File: src/rtl/ripple_count_monitor.sv
// ============================================================================
// ripple_count_monitor : settles and step-checks a 3-bit async ripple counter
// Rev 1.0
// ============================================================================
`default_nettype none

module ripple_count_monitor #(
   parameter int SYNC_STAGES   = 2,
   parameter int STABLE_CYCLES = 2,
   parameter int ERR_W         = 8
) (
   input  logic             in_clk,
   input  logic             in_rst_n,
   input  logic [2:0]       in_q,
   input  logic             in_m,
   input  logic             in_clr,
   output logic [2:0]       o_count,
   output logic             o_valid,
   output logic             o_wrap,
   output logic             o_err,
   output logic [ERR_W-1:0] o_err_cnt,
   output logic             o_init_done
);

   typedef enum logic [1:0] {
      S_INIT   = 2'd0,
      S_TRACK  = 2'd1,
      S_SETTLE = 2'd2
   } state_t;

   localparam logic [3:0] STABLE_N = 4'(STABLE_CYCLES);

   logic [SYNC_STAGES-1:0][2:0] sync_q_q;
   logic [SYNC_STAGES-1:0]      sync_m_q;
   logic [SYNC_STAGES-1:0]      prime_q;
   logic [2:0]                  s_q;
   logic                        s_m;
   logic                        s_valid;

   state_t           state_q, state_d;
   logic [2:0]       cand_q, cand_d;
   logic [3:0]       cnt_q, cnt_d;
   logic [2:0]       count_q, count_d;
   logic             valid_q, valid_d;
   logic             wrap_q, wrap_d;
   logic             err_q, err_d;
   logic             init_q, init_d;
   logic [ERR_W-1:0] err_cnt_q, err_cnt_d;

   logic [3:0]       cnt_inc;
   logic [2:0]       delta;
   logic             step_ok;

   // prime_q marks when the synchronizer holds real samples rather than reset zeros
   always_ff @(posedge in_clk or negedge in_rst_n) begin
      if (!in_rst_n) begin
         sync_q_q <= '0;
         sync_m_q <= '0;
         prime_q  <= '0;
      end else begin
         sync_q_q <= {sync_q_q[SYNC_STAGES-2:0], in_q};
         sync_m_q <= {sync_m_q[SYNC_STAGES-2:0], in_m};
         prime_q  <= {prime_q[SYNC_STAGES-2:0], 1'b1};
      end
   end

   assign s_q     = sync_q_q[SYNC_STAGES-1];
   assign s_m     = sync_m_q[SYNC_STAGES-1];
   assign s_valid = prime_q[SYNC_STAGES-1];

   assign cnt_inc = cnt_q + 4'd1;
   assign delta   = cand_q - count_q;
   assign step_ok = s_m ? (delta == 3'd1) : (delta == 3'd7);

   always_comb begin
      state_d   = state_q;
      cand_d    = cand_q;
      cnt_d     = cnt_q;
      count_d   = count_q;
      valid_d   = 1'b0;
      wrap_d    = 1'b0;
      err_d     = 1'b0;
      init_d    = init_q;
      err_cnt_d = err_cnt_q;

      case (state_q)
         S_INIT: begin
            if (s_valid) begin
               if (cnt_q == 4'd0 || s_q != cand_q) begin
                  cand_d = s_q;
                  cnt_d  = 4'd1;
               end else begin
                  cnt_d = cnt_inc;
                  if (cnt_inc == STABLE_N) begin
                     count_d = cand_q;
                     valid_d = 1'b1;
                     init_d  = 1'b1;
                     state_d = S_TRACK;
                  end
               end
            end
         end
         S_TRACK: begin
            if (s_q != count_q) begin
               cand_d  = s_q;
               cnt_d   = 4'd1;
               state_d = S_SETTLE;
            end
         end
         S_SETTLE: begin
            if (s_q == count_q) begin
               state_d = S_TRACK;
            end else if (s_q != cand_q) begin
               cand_d = s_q;
               cnt_d  = 4'd1;
            end else begin
               cnt_d = cnt_inc;
               if (cnt_inc == STABLE_N) begin
                  count_d = cand_q;
                  valid_d = 1'b1;
                  state_d = S_TRACK;
                  if (step_ok) begin
                     wrap_d = s_m ? (count_q == 3'd7) : (count_q == 3'd0);
                  end else begin
                     err_d = 1'b1;
                  end
               end
            end
         end
         default: state_d = S_INIT;
      endcase

      // Clear takes precedence over a simultaneous error
      if (in_clr) begin
         err_cnt_d = '0;
      end else if (err_d && err_cnt_q != {ERR_W{1'b1}}) begin
         err_cnt_d = err_cnt_q + ERR_W'(1);
      end
   end

   always_ff @(posedge in_clk or negedge in_rst_n) begin
      if (!in_rst_n) begin
         state_q   <= S_INIT;
         cand_q    <= '0;
         cnt_q     <= '0;
         count_q   <= '0;
         valid_q   <= 1'b0;
         wrap_q    <= 1'b0;
         err_q     <= 1'b0;
         init_q    <= 1'b0;
         err_cnt_q <= '0;
      end else begin
         state_q   <= state_d;
         cand_q    <= cand_d;
         cnt_q     <= cnt_d;
         count_q   <= count_d;
         valid_q   <= valid_d;
         wrap_q    <= wrap_d;
         err_q     <= err_d;
         init_q    <= init_d;
         err_cnt_q <= err_cnt_d;
      end
   end

   assign o_count     = count_q;
   assign o_valid     = valid_q;
   assign o_wrap      = wrap_q;
   assign o_err       = err_q;
   assign o_err_cnt   = err_cnt_q;
   assign o_init_done = init_q;

endmodule

`default_nettype wire
File: config.mk
export PLATFORM = asap7
export DESIGN_NAME = ripple_count_monitor
export DESIGN_NICKNAME = d
export VERILOG_FILES = /design/src/rtl/ripple_count_monitor.sv
export SDC_FILE = /design/constraint.sdc
export NUM_CORES = 1
export LEC_CHECK = 0
export ABC_AREA = 1
export BUFFER_PORTS_ARGS = -buffer_cell BUFx2_ASAP7_75t_R
export CORE_ASPECT_RATIO = 0.8
export CORE_MARGIN = 1.5
export CORE_UTILIZATION = 50
export CORNER = TC
export CTS_BUF_LIST = BUFx8_ASAP7_75t_R
export CTS_CLUSTER_SIZE = 28
export DETAILED_ROUTE_END_ITERATION = 12
export MAX_ROUTING_LAYER = M5
export PLACE_DENSITY = 0.71
export RECOVER_POWER = 100
export SYNTH_ARGS = -nofsm -noshare
export SYNTH_HDL_FRONTEND = slang
export SYNTH_SLANG_ARGS = --single-unit
export TNS_END_PERCENT = 1
File: constraint.sdc
# times in ps, capacitances in fF
create_clock -name in_clk -period 780 [get_ports in_clk]
set_input_delay 0 -clock in_clk [delete_from_list [all_inputs] [get_ports in_clk]]
set_output_delay 0 -clock in_clk [all_outputs]
set_load 10 [all_outputs]
After elaboration in Yosys (flattened, before gate mapping) --
Index checks and enable logic that the tools add are counted.
Cells by class: add/subtract/negate cells 3, equality and inequality tests 18, multiplexer cells 45, bitwise logic cells 1, reduce and logical (&&, ||, !) cells 13
Operator list (number):
- 3-bit two-way mux | 10
- 4-bit two-way mux | 5
- 1-bit two-way mux | 17
- 8-bit two-way mux | 2
- 2-bit inequality test (second input constant) | 7
- 2-bit two-way mux | 6
- 4-bit case mux with 3 select lines | 1
- 4-bit AND reduction | 3
- 3-bit case mux with 3 select lines | 1
- 8-bit by 1-bit adder with 8-bit output (second input constant) | 1
- 8-bit inequality test (second input constant) | 1
- 3-bit == test (second input constant) | 2
- 3-bit inequality test | 2
- 2-bit case mux with 3 select lines | 1
- 3-bit case mux with 2 select lines | 1
- 6-bit AND reduction | 1
- 5-bit AND reduction | 1
- 4-bit by 1-bit adder with 4-bit output (second input constant) | 1
- 4-bit by 2-bit == test with 1-bit output (second input constant) | 1
- 4-bit logical NOT | 1
- 2-bit nonzero test | 2
- 3-bit by 1-bit == test with 1-bit output (second input constant) | 1
- 3-bit == test | 1
- 3-bit logical NOT | 1
- 10 further kinds | 10
Storage, ports and cells: register bits after elaboration 34, input port bits 7, output and inout port bits 15, word-level logic and storage cells 93

Logic depth before layout (Yosys ltp) --
Gate-level depths: netlist (run 1).
depth after elaboration 11, mapped depth 10, mapped depth without buffers 10

Least setup slack after synthesis (run 1) --
No wires, ideal clock.
path type reg-to-reg, from register count_q[0], in the netlist o_count[0], to register err_cnt_q[0], in the netlist o_err_cnt[0], setup time 23.4 ps, arrival time 289.6 ps, required time 756.6 ps, path slack 467.0 ps, cell stages (with the launch flop) 10, buffers on the path 0, period minus slack after synthesis 313.0 ps, cells stage by stage DFFASRHQNx1 INVx1 NOR2x1 INVx1 AOI21x1 NOR2x1 OAI21x1 OAI21x1 NAND2x1 NAND2x1
Between the ends: word-level cells in the longest chain between the ends 10, elaborated cells on any way between the ends 12, those cells by class 1 x add/sub; 3 x eq/ne; 6 x mux; 2 x reduce/logical
Ends and longest elaborated chain:
- start, declared | line 43 | logic [2:0] count_q, count_d;
- start signal, assigned | line 156 | count_q <= count_d;
- 3-bit subtractor | line 72 | assign delta = cand_q - count_q;
- 3-bit == test or 3-bit by 1-bit == test with 1-bit output (tied branches) | line 73 | assign step_ok = s_m ? (delta == 3'd1) : (delta == 3'd7);
- 1-bit two-way mux | line 73
- 1-bit two-way mux | line 122 | if (step_ok) begin
- 1-bit two-way mux | line 118 | if (cnt_inc == STABLE_N) begin
- 1-bit two-way mux | line 113 | end else if (s_q != cand_q) begin
- 1-bit two-way mux (*) | line 111 | if (s_q == count_q) begin
- 1-bit two-way mux (*) | line 86 | case (state_q)
- 1-bit logical AND (*) | line 136 | end else if (err_d && err_cnt_q != {ERR_W{1'b1}}) begin
- 2-bit nonzero test (no source line) (*)
- end signal, assigned | line 161 | err_cnt_q <= err_cnt_d;
- end, declared | line 48 | logic [ERR_W-1:0] err_cnt_q, err_cnt_d;
Mark *: on every way between the ends. The rest lies on a longest branch, timed or not. A chain may end at the register's enable or synchronous reset.

Worst setup path in the final report (run 1) --
from register count_q[1], in the netlist o_count[1], to register cnt_q[2]
Between the ends: word-level cells in the longest chain between the ends 3, elaborated cells on any way between the ends 5, those cells by class 4 x eq/ne; 1 x reduce/logical
Ends and longest elaborated chain:
- 3-bit == test or 3-bit inequality test (tied branches) | line 111, 104
- 2-bit inequality test (no source line)
- 4-bit AND reduction (no source line) (*)
- end signal, assigned | line 155 | cnt_q <= cnt_d;
- end, declared | line 42 | logic [3:0] cnt_q, cnt_d;
Marks and branches as above.

==> impl_results.md, run 1 <==
* Final setup vio count at 0
* 1st-iter DRT viols at 33
* Skew-Pair Late Insertion Delay at 48 ps
* Post-Syn Area at 31.8 um2
* Vias at 2081
* Final setup margin at 430 ps
* Peak Freq at 2.86 GHz
* Switching share of power at 48.1%
* M4 Wirelength at 48 um
* Vias in the first global route at 1871
* Final wirelength at 515 um
* Worst setup EP type: register
* Top Ports at 22
* Hold_sp: in_m
* Clock share of power at 17.6%
* Worst Setup EP: cnt_q[2]$_DFFE_PN0P_
* Fin Setup TNS at 0 ps
* Multi-input logic area at 16.3 um2
* Synth Instances at 230
* Final GP Congestion at 0.578
* H-tree depth at 2
* Tightest Hold Check Type: input port to register
* Sw Pwr at 0.126 mW
* Maximum Capacitance Violations at 0
* Worst-margin pin slew at 151 ps
* Clk slew on worst S/H paths at 15 ps
* Sequential share of the synthesized area at 40.5%
* Drt pass-1 iters at 2
* Row cnt at 25
* IR drop worst, VDD at 2.24 mV
* Leak at 25.2 nW
* Synth Warn # at 1
* Synth area leaders: DFFASRHQNx1 (40%), NAND2x1 (10%), NOR2x1 (6.0%)
* Hpwl dp at 385 um
* Area Overhead vs Synth at 18.8%
* RSZ-0062 raised after global routing: false
* Worst R2R Path Depth at 8
* Pwr dens at 6910 nW/um2
* DR WL M3 at 228 um
* Final Slew Violations at 0
* Tmin final at 350 ps
* Ant. Diodes at 0
* Top-count cell post-synth: NAND2x1
* Arr. time, crit path at 380 ps
* Period utilisation layout at 44.9%
* Vias per inst at 5.86
* Top FF cell, synth: DFFASRHQNx1
* Largest net degree at the start of global routing at 35
* First-pass GRT wire length at 844 um
* #FFs+latches synth at 34
* Worst r2r src: o_count[1]$_DFFE_PN0P_
* Longest Clk Path Bufs at 2
* CTS root buffer: BUFx8
* WL M2 at 221 um
* Top-area cell type share of the netlist area at 40.5%
* Die area at 121 um2
* Die height at 10.1 um
* Reg2Reg Setup Slack at 430 ps
* Syn Area/Cell at 0.138 um2
* CTS tree: built
* Share of cells above drive strength 1 at 23.6%
* Final Hold Fails at 0
* # port buffers at 21
* WL/cell at 1.45 um
* CP startpoint: o_count[1]$_DFFE_PN0P_
* Asr flop ratio synth at 100%
* CP Max Fanout at 8
* TritonCTS sink count at 34
* # resized after CTS at 0
* Max Clock Skew at 2.64 ps
* Data required, critical path at 810 ps
* Number of CTS-inserted buffers at 5
* Nets at 311
* ANT nets after route at 0
* Setup WS pre-CTS at 460 ps
* Commonest cells post-synth: NAND2x1 (38), INVx1 (36), DFFASRHQNx1 (34), NOR2x1 (22)
* Hold slack at 4.67 ps
* Startpoint Class: register
* Overflow after GRT at 0
* Chip Width at 11.9 um
* Slew margin rel. at 52.8%
* Post-synth top area cell: DFFASRHQNx1
* Combinational share of power at 56.1%
* Initial Utilization at 52.9%
* DRC at 0
* Outcome: finished, final reports clean
* Number of fill cells at 343
* Crit Path Category: register to register
* Register Area at 12.9 um2
* Netlist cell types at 28
* Core Area at 60.1 um2
* Seq pwr share at 26.3%
* Internal power at 0.136 mW
* Postcts setup bufs at 0
* GRT Total Usage at 7.16%
* RR Endpoint: cnt_q[2]$_DFFE_PN0P_
* Final Power at 0.261 mW
## metrics by stage
stage,cell area [um2],cells,utilization [%]
after floorplan,33.3,264,-
after global placement,35.8,331,59.5
after detailed placement,35.8,331,59.5
after CTS,38.2,355,63.5
after global routing,37.8,355,62.9
final,37.8,355,62.9
## cells by family after synthesis
logic type / synth area share [%]
AOI/OAI and AO/OA: 12.4
and+or+nand+nor: 31.0
xor gates and xnor gates: 8.84
buffers and inverters: 7.14
DFF: 40.5
other: 0.137
## final cells by class
cell class / instances / share of cell area (%)
clock buffer: 6 / 2.77
clock inverter: 2 / 0.385
inverter: 39 / 4.55
multi-input combinational: 152 / 43.2
sequential: 34 / 34.1
tap: 50 / 3.85
tie: 35 / 4.05
timing repair buffer: 37 / 7.13
## flip-flops by register name, summed over array words and instances (netlist names)
register	cells
cand_q	3
cnt_q	4
o_count	3
o_err	1
o_err_cnt	8
o_init_done	1
o_valid	1
o_wrap	1
prime_q	2
s_q	3
state_q	2
sync_m_q	2
sync_q_q	3
## critical path: stages (launching register included)
cell	delay (ps)
DFFASRHQNx1	95
XNOR2x2	50
NAND2x1	17
NOR2x1	26
AOI22x1	32
NAND2x1	35
INVx1	42
AOI21x1	18
NOR2x1	14
## worst min-delay path by stage
stage	to	cells after the start
floorplan	cand_q[0]$_DFFE_PN0P_	0
detailed placement	sync_m_q[0]$_DFF_PN0_	1
finish	sync_m_q[0]$_DFF_PN0_	4
CTS	sync_q_q[2]$_DFF_PN0_	4
global route	sync_q_q[0]$_DFF_PN0_	4
global placement	sync_m_q[0]$_DFF_PN0_	1
## layer usage
| layer | part of all wire, % | up-vias | track usage, % |
|---|---|---|---|
| M1 | - | 813 | - |
| M2 | 43 | 1157 | 13.4 |
| M3 | 44 | 94 | 9.59 |
| M4 | 9.3 | 17 | 2.30 |
| M5 | 3.3 | 0 | 1.83 |
| M6 | 0 | 0 | - |
| M7 | 0 | - | - |
## cell usage in the layout (no fill, tap or decap), drive strengths merged
cell type / count
AOI22: 2
TIEHI: 35
OR4: 3
NAND2: 44
BUF: 43
AOI211: 1
OA21: 1
OR3: 6
AND2: 8
XOR2: 10
OAI21: 8
NOR3: 1
AND3: 5
AO21: 12
NOR2: 26
AND4: 1
AOI21: 12
NAND3: 5
DFFASRHQN: 34
XNOR2: 7
INV: 41
## power by group through the flow
| stage | combinational (mW) | clock [mW] | sequential, mW |
|---|---|---|---|
| floorplan | 0.145 | 0 | 0.0629 |
| global placement | 0.148 | 0 | 0.0696 |
| detailed placement | 0.148 | 0 | 0.0696 |
| CTS | 0.150 | 0.0462 | 0.0687 |
| global route | 0.153 | 0.0478 | 0.0697 |
| finish | 0.147 | 0.0460 | 0.0687 |
## timing repair
action,4_1_cts,5_1_grt
endpoints found under the setup margin,0,0
hold buffers,16,0
endpoints found under the hold margin,41,0
Note: power is estimated with default switching activity, not from simulation.
==> run 2: changes to the inputs <==
- clock period: 780 -> 350 ps (I/O delays scaled with it)
==> impl_results.md, run 2 (synthesized netlist as in run 1, its figures left out) <==
* Finished Cell Area at 37.7 um2 (-0.35%)
* Clk slew on worst S/H paths at 14 ps (about the same)
* Initial Utilization at 52.9% (unchanged)
* WL M2 at 220 um (-0.45%)
* Ant. Diodes at 0 (unchanged)
* Dpl cells at 331 (unchanged)
* Switching share of power at 48.6% (+0.50 points)
* Dpl cell area at 35.8 um2 (unchanged)
* RR Endpoint: o_err_cnt[5]$_DFFE_PN0P_
* Reg2Reg Setup Slack at 28 ps (-402 ps)
* Maximum Capacitance Violations at 0 (unchanged)
* Final setup margin at 28.3 ps (-402 ps)
* Top Ports at 22 (unchanged)
* Clock share of power at 15.6% (-2.0 points)
* Outcome: finished, final reports clean
* CP max stage cell: DFFASRHQNx1
* Final core occ at 62.7% (-0.22 points)
* Vias per inst at 5.81 (-0.83%)
* GRT Total Usage at 7.32% (+0.17 points)
* Max incr delay on CP at 95 ps (about the same)
* WL/cell at 1.45 um (-0.11%)
* Arr. time, crit path at 350 ps (-29 ps)
* Setup WS pre-CTS at 28.2 ps (-432 ps)
* Peak Freq at 3.11 GHz (+8.8%)
* Postcts setup bufs at 0 (unchanged)
* Vias at 2058 (-1.1%)
* Hpwl dp at 388 um (+0.65%)
* Slew margin rel. at 53.8% (+1.0 points)
* Fin cells at 354 (-0.28%)
* CTS tree: built
* Register Area at 12.9 um2 (unchanged)
* Final GP Congestion at 0.576 (-0.36%)
* Worst path cell trace: XOR2x1 > NAND2x1 > AOI21x1 > NOR2x2 > AOI21x1 > AOI21x1 > NAND2x1 > NAND2x1
* Row cnt at 25 (unchanged)
* Final Hold Fails at 0 (unchanged)
* Max reg flops at 8 (unchanged)
* Area Overhead vs Synth at 18.4%
* Share of cells above drive strength 1 at 24.0% (+0.41 points)
* Worst Setup EP: o_err_cnt[5]$_DFFE_PN0P_
* IR drop worst, VDD at 4.75 mV (+110%)
* Number of CTS-inserted buffers at 5 (unchanged)
* Longest Clk Path Bufs at 2 (unchanged)
* Pwr dens at 15100 nW/um2 (+120%)
* Tmin final at 322 ps (-28.2 ps)
* Top routing layer used: M5
* Tightest Hold Check Type: input port to register
* Data required, critical path at 379 ps (-431 ps)
* CP delay by family, top: flip-flops
* Final setup vio count at 0 (unchanged)
* Overflow after GRT at 0 (unchanged)
* Leak at 24.9 nW (-0.84%)
* Most frequent cells in the layout: NAND2x1 (41), INVx1 (37), BUFx2 (37)
* Chip Width at 11.9 um (unchanged)
* Seq pwr share at 26.9% (+0.6 points)
* Final wirelength at 513 um (-0.39%)
* # port buffers at 21 (unchanged)
* Critical path depth in cells at 8 (unchanged)
* First-pass GRT wire length at 851 um (+0.83%)
* Skew-Pair Late Insertion Delay at 47 ps (about the same)
* Hold path depth at 4 (unchanged)
* Vias in the first global route at 1848 (-1.2%)
* Worst setup EP type: register
* DR WL M3 at 228 um (unchanged)
* Internal power at 0.293 mW (+120%)
* CP Max Fanout at 8 (unchanged)
* Number of fill cells at 342 (-0.29%)
* Worst-margin pin slew at 148 ps (-3.35 ps)
* RSZ-0062 raised after global routing: false
* Startpoint Class: register
* Max Clock Skew at 2.04 ps (-0.598 ps)
* Worst r2r src: o_count[1]$_DFFE_PN0P_
* M4 Wirelength at 50 um (+4.2%)
* Nets at 311 (unchanged)
* H-tree depth at 2 (unchanged)
* Sw Pwr at 0.277 mW (+120%)
* CTS root buffer: BUFx8
* Core Area at 60.1 um2 (unchanged)
* Multi-input logic area at 16.4 um2 (+0.36%)
* 1st-iter DRT viols at 34 (+3.0%)
* TritonCTS sink count at 34 (unchanged)
* DRC at 0 (unchanged)
* Crit Path Category: register to register
* CP startpoint: o_count[1]$_DFFE_PN0P_
* Largest net degree at the start of global routing at 35 (unchanged)
* Drt pass-1 iters at 3 (+1)
* Combinational share of power at 57.4% (+1.3 points)
* CP Buf/Inv Count at 0 (-1)
* Die area at 121 um2 (unchanged)
* ANT nets after route at 0 (unchanged)
* Period utilisation layout at 91.9% (+47 points)
* Final Slew Violations at 0 (unchanged)
* Most common cell after layout, fill and taps aside: NAND2x1
* Fin Setup TNS at 0 ps (unchanged)
* Worst R2R Path Depth at 8 (unchanged)
* Die height at 10.1 um (unchanged)
[run 2: layout make-up]
class / count / area share, %
multi-input combinational: 152 / 43.5
sequential: 34 / 34.2
timing repair buffer: 37 / 7.15
inverter: 39 / 4.60
tie: 35 / 4.06
tap: 50 / 3.87
clock buffer: 5 / 2.32
clock inverter: 2 / 0.309
[run 2: tightest hold or removal path: cells and delay by family]
family   cells  cell delay [ps]
buf+inv      4               65
[run 2: stage by stage]
stage	total power [mW]	hold slack, ps
finish	0.569	4.82
global route	0.592	4.37
CTS	0.578	3.82
detailed placement	0.485	5.49
global placement	0.484	5.39
floorplan	0.463	-21.2
[run 2: repair_timing]
action                                 in CTS  in global routing
endpoints found under the hold margin      40                  0
resized for setup                           0                  0
hold buffers                               16                  0
[run 2: how the worst min path moves through the flow]
| stage | startpoint | end | slack (ps) |
|---|---|---|---|
| global route | in_q[2] | sync_q_q[2]$_DFF_PN0_ | 4 |
| floorplan | in_rst_n | cand_q[0]$_DFFE_PN0P_ | -21 |
| global placement | in_m | sync_m_q[0]$_DFF_PN0_ | 5 |
| CTS | in_q[2] | sync_q_q[2]$_DFF_PN0_ | 4 |
| detailed placement | in_q[1] | sync_q_q[1]$_DFF_PN0_ | 5 |
| finish | in_m | sync_m_q[0]$_DFF_PN0_ | 5 |
[run 2: power groups by stage]
stage | Combinational (mW) | Clock, mW | Sequential, mW
6_report | 0.327 | 0.0889 | 0.153
5_1_grt | 0.341 | 0.0943 | 0.156
4_1_cts | 0.334 | 0.0902 | 0.154
3_5_place_dp | 0.330 | 0 | 0.156
3_3_place_gp | 0.329 | 0 | 0.155
2_1_floorplan | 0.323 | 0 | 0.140
[run 2: layer usage]
layer | up-vias | GRT usage, %
M5 | 0 | 1.93
M1 | 811 | -
M3 | 104 | 9.54
M2 | 1127 | 14.0
M4 | 16 | 2.24
M6 | 0 | -
M7 | - | -
==> run 3: changes to the inputs <==
- ABC_AREA: 1 -> default
==> impl_results.md, run 3 <==
* Outcome: finished, final reports clean
* Final GP Congestion at 0.624 (+8.3%)
* Reg2Reg Setup Slack at 20 ps (-8 ps)
* CTS tree: built
* Synth Warn # at 1 (unchanged)
* Vias at 2127 (+3.4%)
* Leak at 25.8 nW (+3.5%)
* Die height at 9.79 um (-3.5%)
* Clock share of power at 19.1% (+3.5 points)
* Top-count cell post-synth: INVx1
* Final wirelength at 535 um (+4.3%)
* Syn Area/Cell at 0.145 um2 (+4.5%)
* Post-Syn Area at 28.8 um2 (-9.6%)
* Clk slew on worst S/H paths at 15 ps (about the same)
* Die area at 112 um2 (-7.0%)
* Hpwl dp at 406 um (+4.7%)
* Drt pass-1 iters at 3 (unchanged)
* Hold endpoint: sync_q_q[1]$_DFF_PN0_
* CP max stage cell: DFFASRHQNx1
* Pwr dens at 14400 nW/um2 (-4.8%)
* Chip Width at 11.5 um (-3.7%)
* Netlist cell types at 35 (+25%)
* Hold_sp: in_q[1]
* Final Hold Fails at 0 (unchanged)
* Post-synth top area cell: DFFASRHQNx1
* CTS root buffer: BUFx8
* Period utilisation layout at 94.3% (+2.4 points)
* Startpoint Class: register
* Complex-gate fraction of the synthesized area at 17.7% (+5.3 points)
* Adder-Cell Fraction of Synth Area at 0% (unchanged)
* Max Clock Skew at 2.32 ps (+0.280 ps)
* Multi-input logic area at 14.0 um2 (-15%)
* Sw Pwr at 0.219 mW (-21%)
* Tightest Hold Check Type: input port to register
* # port buffers at 21 (unchanged)
* Number of fill cells at 319 (-6.7%)
* Maximum Capacitance Violations at 0 (unchanged)
* DRC at 0 (unchanged)
* Vias in the first global route at 1921 (+4.0%)
* Max incr delay on CP at 72 ps (-23 ps)
* Commonest cells post-synth: INVx1 (35), DFFASRHQNx1 (34), AO21x1 (14), OA21x2 (14)
* Largest net degree at the start of global routing at 35 (unchanged)
* Synth Instances at 199 (-13%)
* Fin cells at 332 (-6.2%)
* Worst setup EP type: register
* Area Overhead vs Synth at 24.9%
* Worst R2R Path Depth at 6 (-2)
* 1st-iter DRT viols at 37 (+8.8%)
* Peak Freq at 3.03 GHz (-2.5%)
* Data required, critical path at 380 ps (about the same)
* First-pass GRT wire length at 889 um (+4.5%)
* TritonCTS sink count at 34 (unchanged)
* Final setup vio count at 0 (unchanged)
* Internal power at 0.298 mW (+1.8%)
* Worst path cell trace: XOR2x2 > OR3x2 > AND4x1 > AND5x1 > AND5x1 > AO21x2
* #FFs+latches synth at 34 (unchanged)
* Core Area at 54.6 um2 (-9.2%)
* Postcts setup bufs at 0 (unchanged)
* IR drop worst, VDD at 4.00 mV (-16%)
* Final Slew Violations at 0 (unchanged)
* Slew margin rel. at 54.0% (+0.21 points)
* Nets at 290 (-6.8%)
* Most frequent cells in the layout: BUFx2 (42), INVx1 (36), TIEHIx1 (35)
* Sequential share of the synthesized area at 44.8% (+4.3 points)
* Max reg flops at 8 (unchanged)
* RR Endpoint: o_err_cnt[4]$_DFFE_PN0P_
* Crit Path Category: register to register
* Fin Setup TNS at 0 ps (unchanged)
* Hold path depth at 4 (unchanged)
* Dpl cells at 308 (-6.9%)
* Synth area leaders: DFFASRHQNx1 (45%), INVx1 (5.3%), OA21x2 (5.0%)
* Initial Utilization at 52.8% (-0.19 points)
* Seq pwr share at 25.8% (-1.1 points)
* H-tree depth at 2 (unchanged)
* WL/cell at 1.61 um (+11%)
* Top FF cell, synth: DFFASRHQNx1
* Ant. Diodes at 0 (unchanged)
* CP Max Fanout at 9 (+1)
* Overflow after GRT at 0 (unchanged)
* GRT Total Usage at 7.83% (+0.51 points)
* Tmin final at 330 ps (+8.35 ps)
* Row cnt at 24 (-4.0%)
* Asr flop ratio synth at 100% (unchanged)
* Most common cell after layout, fill and taps aside: BUFx2
* Share of cells above drive strength 1 at 35.2% (+11 points)
* Worst-margin pin slew at 147 ps (-0.656 ps)
* Skew-Pair Late Insertion Delay at 47 ps (about the same)
* Combinational share of power at 55.1% (-2.3 points)
* Register Area at 12.9 um2 (unchanged)
* Top Ports at 22 (unchanged)
* Arr. time, crit path at 360 ps (+10 ps)
* Worst r2r src: s_q[2]$_DFF_PN0_
* RSZ-0062 raised after global routing: false
* Vias per inst at 6.41 (+10%)
* ANT nets after route at 0 (unchanged)
* Top-area cell type share of the netlist area at 44.8% (+4.3 points)
* Most used cell, CP: AND5x1
* Longest Clk Path Bufs at 2 (unchanged)
* Post-synthesis simple-gate area fraction at 24.6% (-6.4 points)
* Number of CTS-inserted buffers at 5 (unchanged)
* # resized after CTS at 0 (unchanged)
* Switching share of power at 42.3% (-6.3 points)
* Hold buffers post-CTS at 16 (unchanged)
* Largest family of logic cells by synthesized area: simple AND/OR/NAND/NOR gates
* XOR/XNOR Fraction of Synth Area at 6.18% (-2.7 points)
## run 3: cell types whose count changed after synthesis, moves of 4 or more
cell,before,now
NOR2x2,4,0
AND3x1,5,9
NAND2x2,6,0
AND5x1,0,6
AND4x1,1,5
OA21x2,1,14
OR5x1,0,4
NAND2x1,38,5
AOI21x1,12,1
NOR2x1,22,7
OAI21x1,8,2
OA211x2,0,4
## run 3: worst max path at each step
stage,start,cells after the start,slack [ps],to
after global routing,s_q[2]$_DFF_PN0_,6,10,o_err_cnt[4]$_DFFE_PN0P_
after global placement,o_count[2]$_DFFE_PN0P_,6,36,o_err_cnt[4]$_DFFE_PN0P_
final,s_q[2]$_DFF_PN0_,6,20,o_err_cnt[4]$_DFFE_PN0P_
after detailed placement,o_count[2]$_DFFE_PN0P_,6,32,o_err_cnt[4]$_DFFE_PN0P_
after CTS,o_count[2]$_DFFE_PN0P_,6,29,o_err_cnt[4]$_DFFE_PN0P_
after floorplan,o_count[2]$_DFFE_PN0P_,6,33,o_err_cnt[4]$_DFFE_PN0P_
## run 3: critical path, delay by kind of cell (launching register included)
| family | cells | cell delay (ps) |
|---|---|---|
| simple gates | 4 | 176 |
| flops | 1 | 72 |
| xor+xnor | 1 | 45 |
| compound gates | 1 | 18 |
## run 3: logic make-up (layout without fill, tap and decap cells)
logic type                Yosys count  count (layout)
DFF                                34              34
xor gates and xnor gates           11              11
AOI/OAI and AO/OA                  45              45
other                               1              35
buffers and inverters              39              90
and+or+nand+nor                    69              69
## run 3: power by group through the flow
stage	Sequential [mW]	Combinational (mW)	Clock, mW
after CTS	0.134	0.287	0.0998
after detailed placement	0.136	0.283	0
after global placement	0.135	0.283	0
final	0.133	0.285	0.0987
after floorplan	0.141	0.231	0
after global routing	0.135	0.297	0.103
## run 3: per-layer routing
metal	global-route usage [%]	up-vias	wire length [um]
M4	2.13	17	52
M2	14.5	1151	217
M1	-	826	-
M7	-	-	0
M6	-	0	0
M5	2.37	0	18
M3	10.7	133	245
## run 3: area by class of cell
cell class                      count  area share [%]
Clock buffer                        6            2.92
Sequential cell                    34            35.8
Tap cell                           48            3.89
Clock inverter                      2           0.284
Timing Repair Buffer               47            9.73
Tie cell                           35            4.26
Inverter                           35            4.26
Multi-Input combinational cell    125            38.8
## run 3: through the flow
step	util [%]	hold WS (ps)	worst slack (ps)	instance area, um2	power (mW)
global route	65.9	3.96	10.2	36.0	0.535
floorplan	-	-21.2	33.3	30.3	0.372
CTS	66.0	3.48	28.8	36.0	0.521
global placement	61.8	5.38	36.1	33.7	0.418
detailed placement	61.8	5.49	32.0	33.7	0.419
finish	65.9	4.05	19.9	36.0	0.517
